## src/rtl/mode_set_ctrl.sv

```systemverilog
// Digital-clock mode sequencer: debounces three push-buttons, steps run/set-time/
// show-alarm/set-alarm, edits a time snapshot and owns the alarm registers.
module mode_set_ctrl #(
  parameter int         DEBOUNCE_CYCLES   = 250,
  parameter int         TIMEOUT_CYCLES    = 5000,
  parameter logic [7:0] ALARM_HOUR_INIT   = 8'd7,
  parameter logic [7:0] ALARM_MINUTE_INIT = 8'd0,
  parameter logic [7:0] ALARM_SECOND_INIT = 8'd0
) (
  input  logic       clk,
  input  logic       rst,
  input  logic       key_mode_n,
  input  logic       key_sel_n,
  input  logic       key_inc_n,
  input  logic [7:0] cur_hour,
  input  logic [7:0] cur_minute,
  input  logic [7:0] cur_second,
  output logic [3:0] state_mode,
  output logic [1:0] set_field,
  output logic       time_load,
  output logic [7:0] load_hour,
  output logic [7:0] load_minute,
  output logic [7:0] load_second,
  output logic [7:0] alarm_hour,
  output logic [7:0] alarm_minute,
  output logic [7:0] alarm_second
);

  typedef enum logic [1:0] {
    RUN        = 2'd0,
    SET_TIME   = 2'd1,
    SHOW_ALARM = 2'd2,
    SET_ALARM  = 2'd3
  } mode_t;

  localparam int DW = (DEBOUNCE_CYCLES > 1) ? $clog2(DEBOUNCE_CYCLES) : 1;
  localparam int IW = $clog2(TIMEOUT_CYCLES + 1);
  localparam logic [DW-1:0] DB_LAST  = DW'(DEBOUNCE_CYCLES - 1);
  localparam logic [IW-1:0] IDLE_MAX = IW'(TIMEOUT_CYCLES);

  // Key vectors are ordered {inc, sel, mode}; all levels active-low.
  logic [2:0]    raw_n;
  logic [2:0]    sync1_n;
  logic [2:0]    sync2_n;
  logic [2:0]    db_n;
  logic [2:0]    db_d_n;
  logic [2:0]    ev;
  logic [DW-1:0] db_cnt [3];

  assign raw_n = {key_inc_n, key_sel_n, key_mode_n};

  always_ff @(posedge clk or posedge rst) begin
    if (rst) begin
      sync1_n <= 3'b111;
      sync2_n <= 3'b111;
      db_n    <= 3'b111;
      db_d_n  <= 3'b111;
      ev      <= 3'b000;
      for (int k = 0; k < 3; k++) db_cnt[k] <= '0;
    end else begin
      sync1_n <= raw_n;
      sync2_n <= sync1_n;
      db_d_n  <= db_n;
      ev      <= db_d_n & ~db_n;
      // The counter holds the number of consecutive mismatching cycles seen so far.
      for (int k = 0; k < 3; k++) begin
        if (sync2_n[k] != db_n[k]) begin
          if (db_cnt[k] == DB_LAST) begin
            db_n[k]   <= sync2_n[k];
            db_cnt[k] <= '0;
          end else begin
            db_cnt[k] <= db_cnt[k] + DW'(1);
          end
        end else begin
          db_cnt[k] <= '0;
        end
      end
    end
  end

  logic ev_mode, ev_sel, ev_inc;
  assign ev_mode = ev[0];
  assign ev_sel  = ev[1];
  assign ev_inc  = ev[2];

  function automatic logic [7:0] inc_wrap(input logic [7:0] v, input logic [7:0] lim);
    return (v >= lim) ? 8'd0 : v + 8'd1;
  endfunction

  mode_t         state, state_nx;
  logic [1:0]    field_nx;
  logic          time_load_nx;
  logic [7:0]    ld_h_nx, ld_m_nx, ld_s_nx;
  logic [7:0]    al_h_nx, al_m_nx, al_s_nx;
  logic [IW-1:0] idle, idle_nx;
  logic          editing;

  assign editing    = (state == SET_TIME) || (state == SET_ALARM);
  assign state_mode = {2'b00, state};

  always_comb begin
    state_nx     = state;
    field_nx     = set_field;
    time_load_nx = 1'b0;
    ld_h_nx      = load_hour;
    ld_m_nx      = load_minute;
    ld_s_nx      = load_second;
    al_h_nx      = alarm_hour;
    al_m_nx      = alarm_minute;
    al_s_nx      = alarm_second;
    idle_nx      = '0;
    // Mode outranks sel, which outranks inc; lower-priority events are dropped.
    if (ev_mode) begin
      unique case (state)
        RUN: begin
          state_nx = SET_TIME;
          field_nx = 2'd0;
          ld_h_nx  = cur_hour;
          ld_m_nx  = cur_minute;
          ld_s_nx  = cur_second;
        end
        SET_TIME: begin
          state_nx     = SHOW_ALARM;
          time_load_nx = 1'b1;
        end
        SHOW_ALARM: begin
          state_nx = SET_ALARM;
          field_nx = 2'd0;
        end
        default: state_nx = RUN;
      endcase
    end else if (editing) begin
      if (ev_sel) begin
        field_nx = (set_field >= 2'd2) ? 2'd0 : set_field + 2'd1;
      end else if (ev_inc) begin
        if (state == SET_TIME) begin
          case (set_field)
            2'd0:    ld_s_nx = inc_wrap(load_second, 8'd59);
            2'd1:    ld_m_nx = inc_wrap(load_minute, 8'd59);
            2'd2:    ld_h_nx = inc_wrap(load_hour, 8'd23);
            default: ;
          endcase
        end else begin
          case (set_field)
            2'd0:    al_s_nx = inc_wrap(alarm_second, 8'd59);
            2'd1:    al_m_nx = inc_wrap(alarm_minute, 8'd59);
            2'd2:    al_h_nx = inc_wrap(alarm_hour, 8'd23);
            default: ;
          endcase
        end
      end else if (idle == IDLE_MAX) begin
        // Abandon without committing; alarm edits are already live.
        state_nx = RUN;
      end else begin
        idle_nx = idle + IW'(1);
      end
    end
  end

  always_ff @(posedge clk or posedge rst) begin
    if (rst) begin
      state        <= RUN;
      set_field    <= 2'd0;
      time_load    <= 1'b0;
      load_hour    <= 8'd0;
      load_minute  <= 8'd0;
      load_second  <= 8'd0;
      alarm_hour   <= ALARM_HOUR_INIT;
      alarm_minute <= ALARM_MINUTE_INIT;
      alarm_second <= ALARM_SECOND_INIT;
      idle         <= '0;
    end else begin
      state        <= state_nx;
      set_field    <= field_nx;
      time_load    <= time_load_nx;
      load_hour    <= ld_h_nx;
      load_minute  <= ld_m_nx;
      load_second  <= ld_s_nx;
      alarm_hour   <= al_h_nx;
      alarm_minute <= al_m_nx;
      alarm_second <= al_s_nx;
      idle         <= idle_nx;
    end
  end

endmodule

```

## config.mk

```make
export PLATFORM = asap7
export DESIGN_NAME = mode_set_ctrl
export DESIGN_NICKNAME = d
export VERILOG_FILES = /design/src/rtl/mode_set_ctrl.sv
export SDC_FILE = /design/constraint.sdc
export NUM_CORES = 1
export LEC_CHECK = 0
export BUFFER_PORTS_ARGS = -buffer_cell BUFx3_ASAP7_75t_R
export CORE_MARGIN = 1
export CORE_UTILIZATION = 45
export CORNER = TC
export CTS_CLUSTER_DIAMETER = 10
export CTS_CLUSTER_SIZE = 8
export DETAILED_ROUTE_END_ITERATION = 10
export GPL_TIMING_DRIVEN = 0
export PLACE_DENSITY = 0.73
export SLEW_MARGIN = 20
export SYNTH_ARGS = -nofsm -noshare
export SYNTH_HDL_FRONTEND = slang
export SYNTH_SLANG_ARGS = --single-unit
```

## constraint.sdc

```tcl
# times in ps, capacitances in fF
create_clock -name clk -period 900 [get_ports clk]
set_clock_uncertainty 15 [all_clocks]
set_input_delay 225 -clock clk [delete_from_list [all_inputs] [get_ports clk]]
set_output_delay 225 -clock clk [all_outputs]
set_load 10 [all_outputs]
```

==> impl_metrics.json, run 1 <==
{
  "status": "completed",
  "grt_pass1_wl_um": 2167,
  "placed_area_um2": 87.44,
  "hold_slack_ps": 30.95,
  "htreeDepth": 3,
  "synth_area_per_cell_um2": 0.1458,
  "worstPathMaxFanout": 5,
  "slew_violations": 0,
  "postCtsSetupBuffers": 0,
  "seq_area_frac_synth_pct": 51.05,
  "drive_gt1_share_pct": 28.45,
  "hp-class": "reg2reg",
  "die_width_um": 14.72,
  "nNetsFinal": 720,
  "cts_tree": "built",
  "relSlewSlack_pct": 80.87,
  "wl_per_cell_um": 1.648,
  "final_cell_mix": "DFFASRHQNx1, TIEHIx1, BUFx3",
  "ios": 84,
  "rsz0062_at_grt": "no",
  "syn_inst": 499,
  "core-area_um2": 157.6,
  "period_minus_slack_ps": 463.4,
  "die_area_um2": 216.6,
  "clk_latency_ps": 65,
  "track_usage_pct": 7.525,
  "grt_max_degree": 42,
  "cap_violations": 0,
  "multiInputGateArea_um2": 30.46,
  "power.leakage_nw": 70.72,
  "route.antenna.remaining_nets": 0,
  "cts_buffer_depth": 2,
  "area_growth_pct": 22.62,
  "fmax_mhz": 2158,
  "crit_arrival_ps": 223,
  "endpoint_kind": "primary output",
  "regArea_um2": 37.15,
  "yosysWarnings": 1,
  "place_hpwl_um": 1001,
  "numCtsBuffers": 9,
  "cts_sinks": 98,
  "cp.required_ps": 660,
  "wl_um": 1299,
  "async_flop_share_pct": 100.0,
  "syn-cell-area_um2": 72.77,
  "first_iter_violations": 170,
  "row_count": 46,
  "period_share_pct": 51.49,
  "place.gp.congestion": 0.5908,
  "critPathLaunchType": "flop",
  "cts-resized-gates": 0,
  "io_buffers": 74,
  "grt_pass1_vias": 4955,
  "crit_type": "reg2out",
  "drt-m2-wl_um": 468,
  "die_h_um": 14.72,
  "synth_ff_type": "DFFASRHQNx1",
  "cts.clk_slew.worst_paths_ps": 27,
  "first_pass_iters": 4,
  "synth-seq-cells": 98,
  "fin_area_um2": 89.23,
  "worst_pin_slew_ps": 61.21,
  "p_per_area_mw_per_mm2": 1872,
  "wl_m3_um": 661,
  "ctsHoldBuffers": 0,
  "synth_cell_types": 36,
  "globalRouteOverflowTotal": 0,
  "setup_viol": 0,
  "utilization_pct": 56.61,
  "nFillCells": 826,
  "start_util_pct": 46.17,
  "hold_viol": 0,
  "vias": 5159,
  "fin_setup_tns_ps": 0,
  "peakVddDrop_mv": 0.8481,
  "cts_root_buffer": "BUFx4",
  "detail_route.vias_per_cell": 6.547,
  "dr_wl_m4_um": 117,
  "num_antenna_cells": 0,
  "drc": 0
}
## synth_stat cells (3+ instances only)
| cell type | instances | area, um^2 |
|---|---|---|
| DFFASRHQNx1 | 98 | 37.15 |
| INVx1 | 71 | 3.106 |
| AND3x1 | 36 | 3.149 |
| NAND2x1 | 33 | 2.887 |
| OR3x1 | 32 | 2.799 |
| AND2x2 | 26 | 2.274 |
| AO21x1 | 26 | 2.274 |
| BUFx2 | 19 | 1.385 |
| NOR2x1 | 19 | 1.662 |
| OR2x2 | 18 | 1.575 |
| AO32x1 | 15 | 1.750 |
| OA21x2 | 15 | 1.531 |
| AO22x1 | 12 | 1.575 |
| OR4x1 | 11 | 1.123 |
| XOR2x2 | 11 | 1.764 |
| OAI21x1 | 9 | 1.050 |
| AOI21x1 | 8 | 0.9331 |
| OA211x2 | 7 | 0.8165 |
| AND5x1 | 5 | 0.5832 |
| AND4x1 | 4 | 0.4082 |
| AO221x1 | 3 | 0.4374 |
| BUFx3 | 3 | 0.2624 |
| OR5x1 | 3 | 0.3499 |
## stage by stage
step	setup WS [ps]	instances	power (mW)
after detailed placement	508.8	772	0.09484
after global routing	424.6	788	0.1732
final	436.6	788	0.1670
after global placement	144.5	770	0.09344
after floorplan	262.1	604	0.08981
after CTS	433.5	788	0.1682
## final cells by class
class / instances / share of cell area [%]
multi-input cells: 303 / 34.13
inverters: 72 / 3.595
plain buffers: 24 / 2.141
clock buffers: 13 / 1.732
flip-flops and latches: 98 / 41.63
repair buffers: 76 / 8.235
tie cells: 107 / 5.245
clock inverters: 3 / 0.2778
well taps: 92 / 3.007
## per-layer routing
metal,GRT usage (%),vias to the layer above,part of all wire (%)
M6,0,0,0
M3,15.51,278,51
M1,-,1966,-
M7,0,-,0
M4,1.908,60,9.0
M5,2.664,0,4.0
M2,16.75,2855,36
## sequential cells by signal, indices dropped and copies added, names as in the netlist
name,cells
time_load,1
db_d_n,3
alarm_second,6
set_field,2
ev,3
load_second,8
load_minute,8
alarm_minute,6
db_cnt,24
load_hour,8
db_n,3
state,2
alarm_hour,5
idle,13
sync2_n,3
sync1_n,3
## critical path, cell delays in order (launching register included)
cell and delay (ps):
DFFASRHQNx1 80, INVx1 36, BUFx3 39
## power breakdown
part           total [mW]  internal [mW]  switching (mW)  leakage [nW]
combinational      0.0165        0.00635          0.0101          54.3
sequential         0.0759         0.0741         0.00179          14.2
clock              0.0746         0.0327          0.0419          2.21
total               0.167          0.113          0.0538          70.7
## worst paths after layout
check                        startpoint             to  slack [ps]  cells after the start
max                        set_field[0]   set_field[0]         437                      2
min                          sync1_n[2]     sync2_n[2]          31                      1
max reg2reg                     idle[0]       idle[11]         549                      5
min reg2reg                  sync1_n[2]     sync2_n[2]          31                      1
max in group asynchronous           rst  alarm_hour[2]         591                      4
min in group asynchronous           rst     db_cnt[22]         147                      2
## kinds of logic (layout without fill, tap and decap cells)
| kind of cell | after synthesis | after routing | share of synthesized area [%] |
|---|---|---|---|
| AO/OA/AOI/OAI | 101 | 101 | 15.53 |
| AND/OR/NAND/NOR | 190 | 190 | 23.68 |
| flip-flops | 98 | 98 | 51.05 |
| XOR/XNOR | 12 | 12 | 2.645 |
| other | 2 | 107 | 0.1202 |
| buffers and inverters | 96 | 188 | 6.973 |
No activity file was read; power rests on OpenSTA's default activity.
==> inputs of run 2 (changes only) <==
- ABC_AREA: unset -> 1
- PLACE_DENSITY: 0.73 -> 0.72
- clock period: 900 -> 440 ps (I/O delays scaled with it)
==> impl_metrics.json, run 2 <==
{
  "die_width_um": 15.79,
  "power.leakage_nw": 85.09,
  "cts_buffer_depth": 2,
  "crit_path_cell_trace": "INVx1 -> BUFx3",
  "cts-resized-gates": 0,
  "vias": 5501,
  "route.antenna.remaining_nets": 0,
  "track_usage_pct": 7.550,
  "slowest_delay_ps": 87,
  "synthSimpleGateAreaFrac_pct": 30.21,
  "final_cell_mix": "DFFASRHQNx1, TIEHIx1, INVx1",
  "postCtsSetupBuffers": 0,
  "crit_arrival_ps": 223,
  "place_hpwl_um": 1190,
  "cp_top_family": "flip-flops",
  "status": "completed",
  "yosysMostFrequentCell": "DFFASRHQNx1",
  "yosysWarnings": 1,
  "drc": 0,
  "utilization_pct": 55.10,
  "hold_viol": 0,
  "syn_inst": 604,
  "syn-cell-area_um2": 85.56,
  "clk_latency_ps": 67,
  "seq_area_frac_synth_pct": 43.42,
  "htreeDepth": 3,
  "fin_setup_tns_ps": 0,
  "detail_route.vias_per_cell": 6.105,
  "cp_num_buf_inv": 2,
  "synth_compound_area_share_pct": 14.55,
  "grt_pass1_vias": 5486,
  "instances_no_fill": 901,
  "ios": 84,
  "cp.required_ps": 315,
  "slowest_stage": "DFFASRHQNx1",
  "synth_comb_area_leader": "simple AND/OR/NAND/NOR gates",
  "worst_pin_slew_ps": 94.36,
  "nNetsFinal": 825,
  "relSlewSlack_pct": 70.51,
  "synth_ff_type": "DFFASRHQNx1",
  "first_iter_violations": 103,
  "placed_area_um2": 100.3,
  "p_per_area_mw_per_mm2": 3469,
  "ctsHoldBuffers": 0,
  "drive_gt1_share_pct": 24.59,
  "worstPathMaxFanout": 5,
  "synthAdderAreaFrac_pct": 0,
  "cts_sinks": 98,
  "peakVddDrop_mv": 1.606,
  "start_util_pct": 46.20,
  "period_share_pct": 79.08,
  "largestRegisters": "db_cnt x24, idle x13",
  "period_minus_slack_ps": 347.9,
  "synth.area.top_cells": "DFFASRHQNx1, NAND2x1, NOR2x1",
  "cts.clk_slew.worst_paths_ps": 29,
  "synth_area_per_cell_um2": 0.1416,
  "core-area_um2": 185.2,
  "cts_root_buffer": "BUFx4",
  "num_antenna_cells": 0,
  "slew_violations": 0,
  "first_pass_iters": 4,
  "fmax_mhz": 2874,
  "setup_viol": 0,
  "cts_tree": "built",
  "cap_violations": 0,
  "synth-seq-cells": 98,
  "io_buffers": 74,
  "wl_per_cell_um": 1.655,
  "grt_pass1_wl_um": 2488,
  "critPathLaunchType": "flop",
  "synth_common_cells": "DFFASRHQNx1, INVx1, NAND2x1",
  "crit_type": "reg2out",
  "globalRouteOverflowTotal": 0,
  "largest_reg_flops": 24,
  "rsz0062_at_grt": "no",
  "synth_top_area_cell": "DFFASRHQNx1",
  "largest-register": "db_cnt",
  "wl_um": 1491,
  "endpoint_kind": "primary output",
  "hp-class": "in2reg",
  "die_area_um2": 249.3,
  "synthXorXnorAreaFrac_pct": 4.124,
  "fin_area_um2": 102.0,
  "async_flop_share_pct": 100.0,
  "synth_cell_types": 29,
  "area_growth_pct": 19.26,
  "place.gp.congestion": 0.5743,
  "placed_cells": 885,
  "grt_max_degree": 47,
  "synth_top_area_share_pct": 43.42,
  "die_h_um": 15.79,
  "numCtsBuffers": 9,
  "row_count": 50
}
## run 2: cell count changes after synthesis, moves of 21 or more
cell     previous run  this run
AOI21x1             8        35
NOR2x1             19        68
OAI21x1             9        47
OR3x1              32         7
AND3x1             36        15
NAND2x1            33        84
## run 2: cell type report
type | count | area, um^2
Tie cell | 107 | 4.680
Multi-Input combinational cell | 390 | 41.83
Clock buffer | 13 | 1.414
Buffer | 20 | 2.143
Inverter | 94 | 4.389
Clock inverter | 3 | 0.2770
Fill cell | 991 | 83.14
Sequential cell | 98 | 37.15
Tap cell | 100 | 2.916
Timing Repair Buffer | 76 | 7.232
## run 2: kinds of logic (layout without fill, tap and decap cells)
| group | Yosys count | count (layout) |
|---|---|---|
| flops | 98 | 98 |
| buf+inv | 114 | 206 |
| other cells | 2 | 107 |
| simple gates | 259 | 259 |
| compound gates | 109 | 109 |
| xor+xnor | 22 | 22 |
## run 2: metrics by stage
stage	total power [mW]	setup slack [ps]	hold WS, ps
2_1_floorplan	0.1988	115.3	31.63
3_3_place_gp	0.2067	39.06	31.80
3_5_place_dp	0.2092	157.0	32.40
4_1_cts	0.3565	89.73	21.09
5_1_grt	0.3657	83.83	18.22
6_report	0.3539	92.07	24.34
## run 2: where the power goes
part           internal (mW)  total (mW)  switching, mW  leakage [nW]
Sequential             0.165       0.168        0.00266          15.3
Combinational         0.0126      0.0360         0.0233          67.8
Clock                 0.0604       0.150         0.0896          2.02
## run 2: routing by layer
layer	wire, um	track usage, %	part of all wire, %
M7	0	0	0
M4	108	2.131	7.2
M2	533	16.01	36
M6	0	0	0
M5	56	2.412	3.8
M3	793	16.20	53
## run 2: path summary, 6_finish.rpt
check,start,end,slack (ps),cells past startpoint
max,load_second[0],load_second[0],92,2
min,key_sel_n,sync1_n[1],24,1
max reg2reg,ev[0],alarm_hour[1],156,7
min reg2reg,sync1_n[2],sync2_n[2],27,1
max in group asynchronous,rst,db_n[1],287,3
min in group asynchronous,rst,idle[10],32,2
==> inputs of run 3 (changes only) <==
- PLACE_DENSITY: 0.72 -> 0.75
- clock period: 440 -> 300 ps (I/O delays scaled with it)
==> impl_metrics.json, run 3 (synthesis gave the netlist of run 2 again) <==
{
  "grt.busiest_layer": "M2",
  "slowest_stage": "DFFASRHQNx1",
  "setup_viol": 0,
  "num_antenna_cells": 0,
  "globalRouteOverflowTotal": 0,
  "largest-register": "db_cnt",
  "r2r-start": "state[0]",
  "peakVddDrop_mv": 2.909,
  "start_util_pct": 46.20,
  "grt_use_m2_pct": 16.97,
  "first_pass_iters": 2,
  "status": "completed",
  "grt_use_m3_pct": 13.91,
  "r2r_slack_ps": 14,
  "hold_depth": 2,
  "relSlewSlack_pct": 70.23,
  "whs_endpoint": "sync1_n[2]",
  "preCtsSetupSlack_ps": 13.27,
  "largest_reg_flops": 24,
  "wl_per_cell_um": 1.507,
  "final_cell_mix": "DFFASRHQNx1, TIEHIx1, BUFx3",
  "numCtsBuffers": 9,
  "track_usage_pct": 7.163,
  "detail_route.vias_per_cell": 5.956,
  "die_area_um2": 249.3,
  "largestRegisters": "db_cnt x24, idle x13",
  "io_buffers": 74,
  "htreeDepth": 3,
  "grt_pass1_wl_um": 2341,
  "placed_area_um2": 100.5,
  "multiInputGateArea_um2": 41.83,
  "core-area_um2": 185.2,
  "crit_path_cell_trace": "INVx1 -> BUFx3",
  "grt_pass1_vias": 5154,
  "fin_area_um2": 104.4,
  "endpoint_kind": "primary output",
  "slew_violations": 0,
  "vias": 5491,
  "regArea_um2": 37.15,
  "finalWorstSetupSlack_ps": 8.830,
  "area_growth_pct": 22.03,
  "grt_max_degree": 47,
  "power_mw": 0.5272,
  "drc": 0,
  "m4_usage_pct": 1.829,
  "nNetsFinal": 847,
  "period_minus_slack_ps": 291.2,
  "cts_buffer_depth": 2,
  "drive_gt1_share_pct": 27.62,
  "die_h_um": 15.79,
  "cts_tree": "built",
  "place_hpwl_um": 1080,
  "place.gp.congestion": 0.5418,
  "nFillCells": 1030,
  "row_count": 50,
  "holdCritStartpoint": "key_inc_n",
  "p_per_area_mw_per_mm2": 5049,
  "ios": 84,
  "route.antenna.remaining_nets": 0,
  "die_width_um": 15.79,
  "cts_root_buffer": "BUFx4",
  "hp-class": "in2reg",
  "crit_arrival_ps": 201,
  "critPathLaunchType": "flop",
  "reg2reg_to": "load_second[1]",
  "cap_violations": 0,
  "reg2reg_depth": 7,
  "wl_um": 1389,
  "worstPathMaxFanout": 3,
  "hold_viol": 0,
  "cts_sinks": 98,
  "slowest_delay_ps": 72,
  "cp_num_buf_inv": 2,
  "worst_pin_slew_ps": 95.27,
  "period_share_pct": 97.06,
  "power.leakage_nw": 90.43,
  "cts.clk_slew.worst_paths_ps": 27,
  "cp_top_family": "flip-flops",
  "cp.required_ps": 210,
  "clk_latency_ps": 66,
  "first_iter_violations": 85,
  "crit_type": "reg2out",
  "fmax_mhz": 3434
}
-- run 3: cell count changes in the layout (fill, tap and decap cells not counted), sizes merged --
| cell | change |
|---|---|
| BUF | +23 |
| INV | -2 |
-- run 3: repair_timing --
action / 4_1_cts / 5_1_grt
hold buffers: 4 / 0
pin swaps: 0 / 0
gates resized for setup: 6 / 11
endpoints found under the hold margin: 16 / 0
endpoints found under the setup margin: 13 / 15
setup buffers: 9 / 9
-- run 3: layer usage --
metal / share of wire (%) / wire length (um) / vias up
M2: 41 / 563 / 3024
M1: - / - / 2195
M4: 6.0 / 84 / 63
M7: 0 / 0 / -
M6: 0 / 0 / 0
M3: 49 / 687 / 209
M5: 3.8 / 53 / 0
-- run 3: layout make-up --
type	count	area share, %
Buffer	20	2.039
Clock buffer	14	1.648
Timing Repair Buffer	98	8.993
Sequential cell	98	35.58
Clock inverter	1	0.06982
Multi-Input combinational cell	390	40.06
Tap cell	100	2.793
Tie cell	107	4.483
Inverter	94	4.329
-- run 3: worst register-to-register path, stage by stage, from the launching register on --
cell and delay (ps):
DFFASRHQNx1 63, BUFx12 34, NAND2x2 23, OAI21x1 39, NAND3x2 41, BUFx12f 32
NAND2x2 13, OAI21x1 8
-- run 3: how the worst max path moves through the flow --
| stage | start | endpoint | slack, ps | cells past startpoint |
|---|---|---|---|---|
| after global routing | load_second[5] | load_second[5] | -0.7 | 2 |
| after global placement | rst | alarm_hour[2] | -66 | 2 |
| after floorplan | rst | alarm_hour[0] | 10 | 1 |
| after CTS | load_second[5] | load_second[5] | 0.3 | 2 |
| after detailed placement | ev[0] | alarm_hour[1] | 13 | 7 |
| final | load_second[5] | load_second[5] | 9 | 2 |
-- run 3: power breakdown --
group	switching, mW	leakage (nW)	internal, mW
clock network	0.122	2.24	0.106
registers	0.00377	15.3	0.242
logic	0.0337	72.9	0.0196
total	0.159	90.4	0.368
-- run 3: stage by stage --
stage / std cells / util, % / TNS [ps] / hold slack (ps)
6_report: 922 / 56.39 / 0 / 6.509
5_1_grt: 922 / 56.39 / -0.7229 / 0.2236
4_1_cts: 913 / 55.87 / 0 / 3.828
3_5_place_dp: 885 / 54.25 / 0 / 32.20
3_3_place_gp: 883 / 53.76 / -885.6 / 31.72
2_1_floorplan: 709 / - / 0 / 31.63
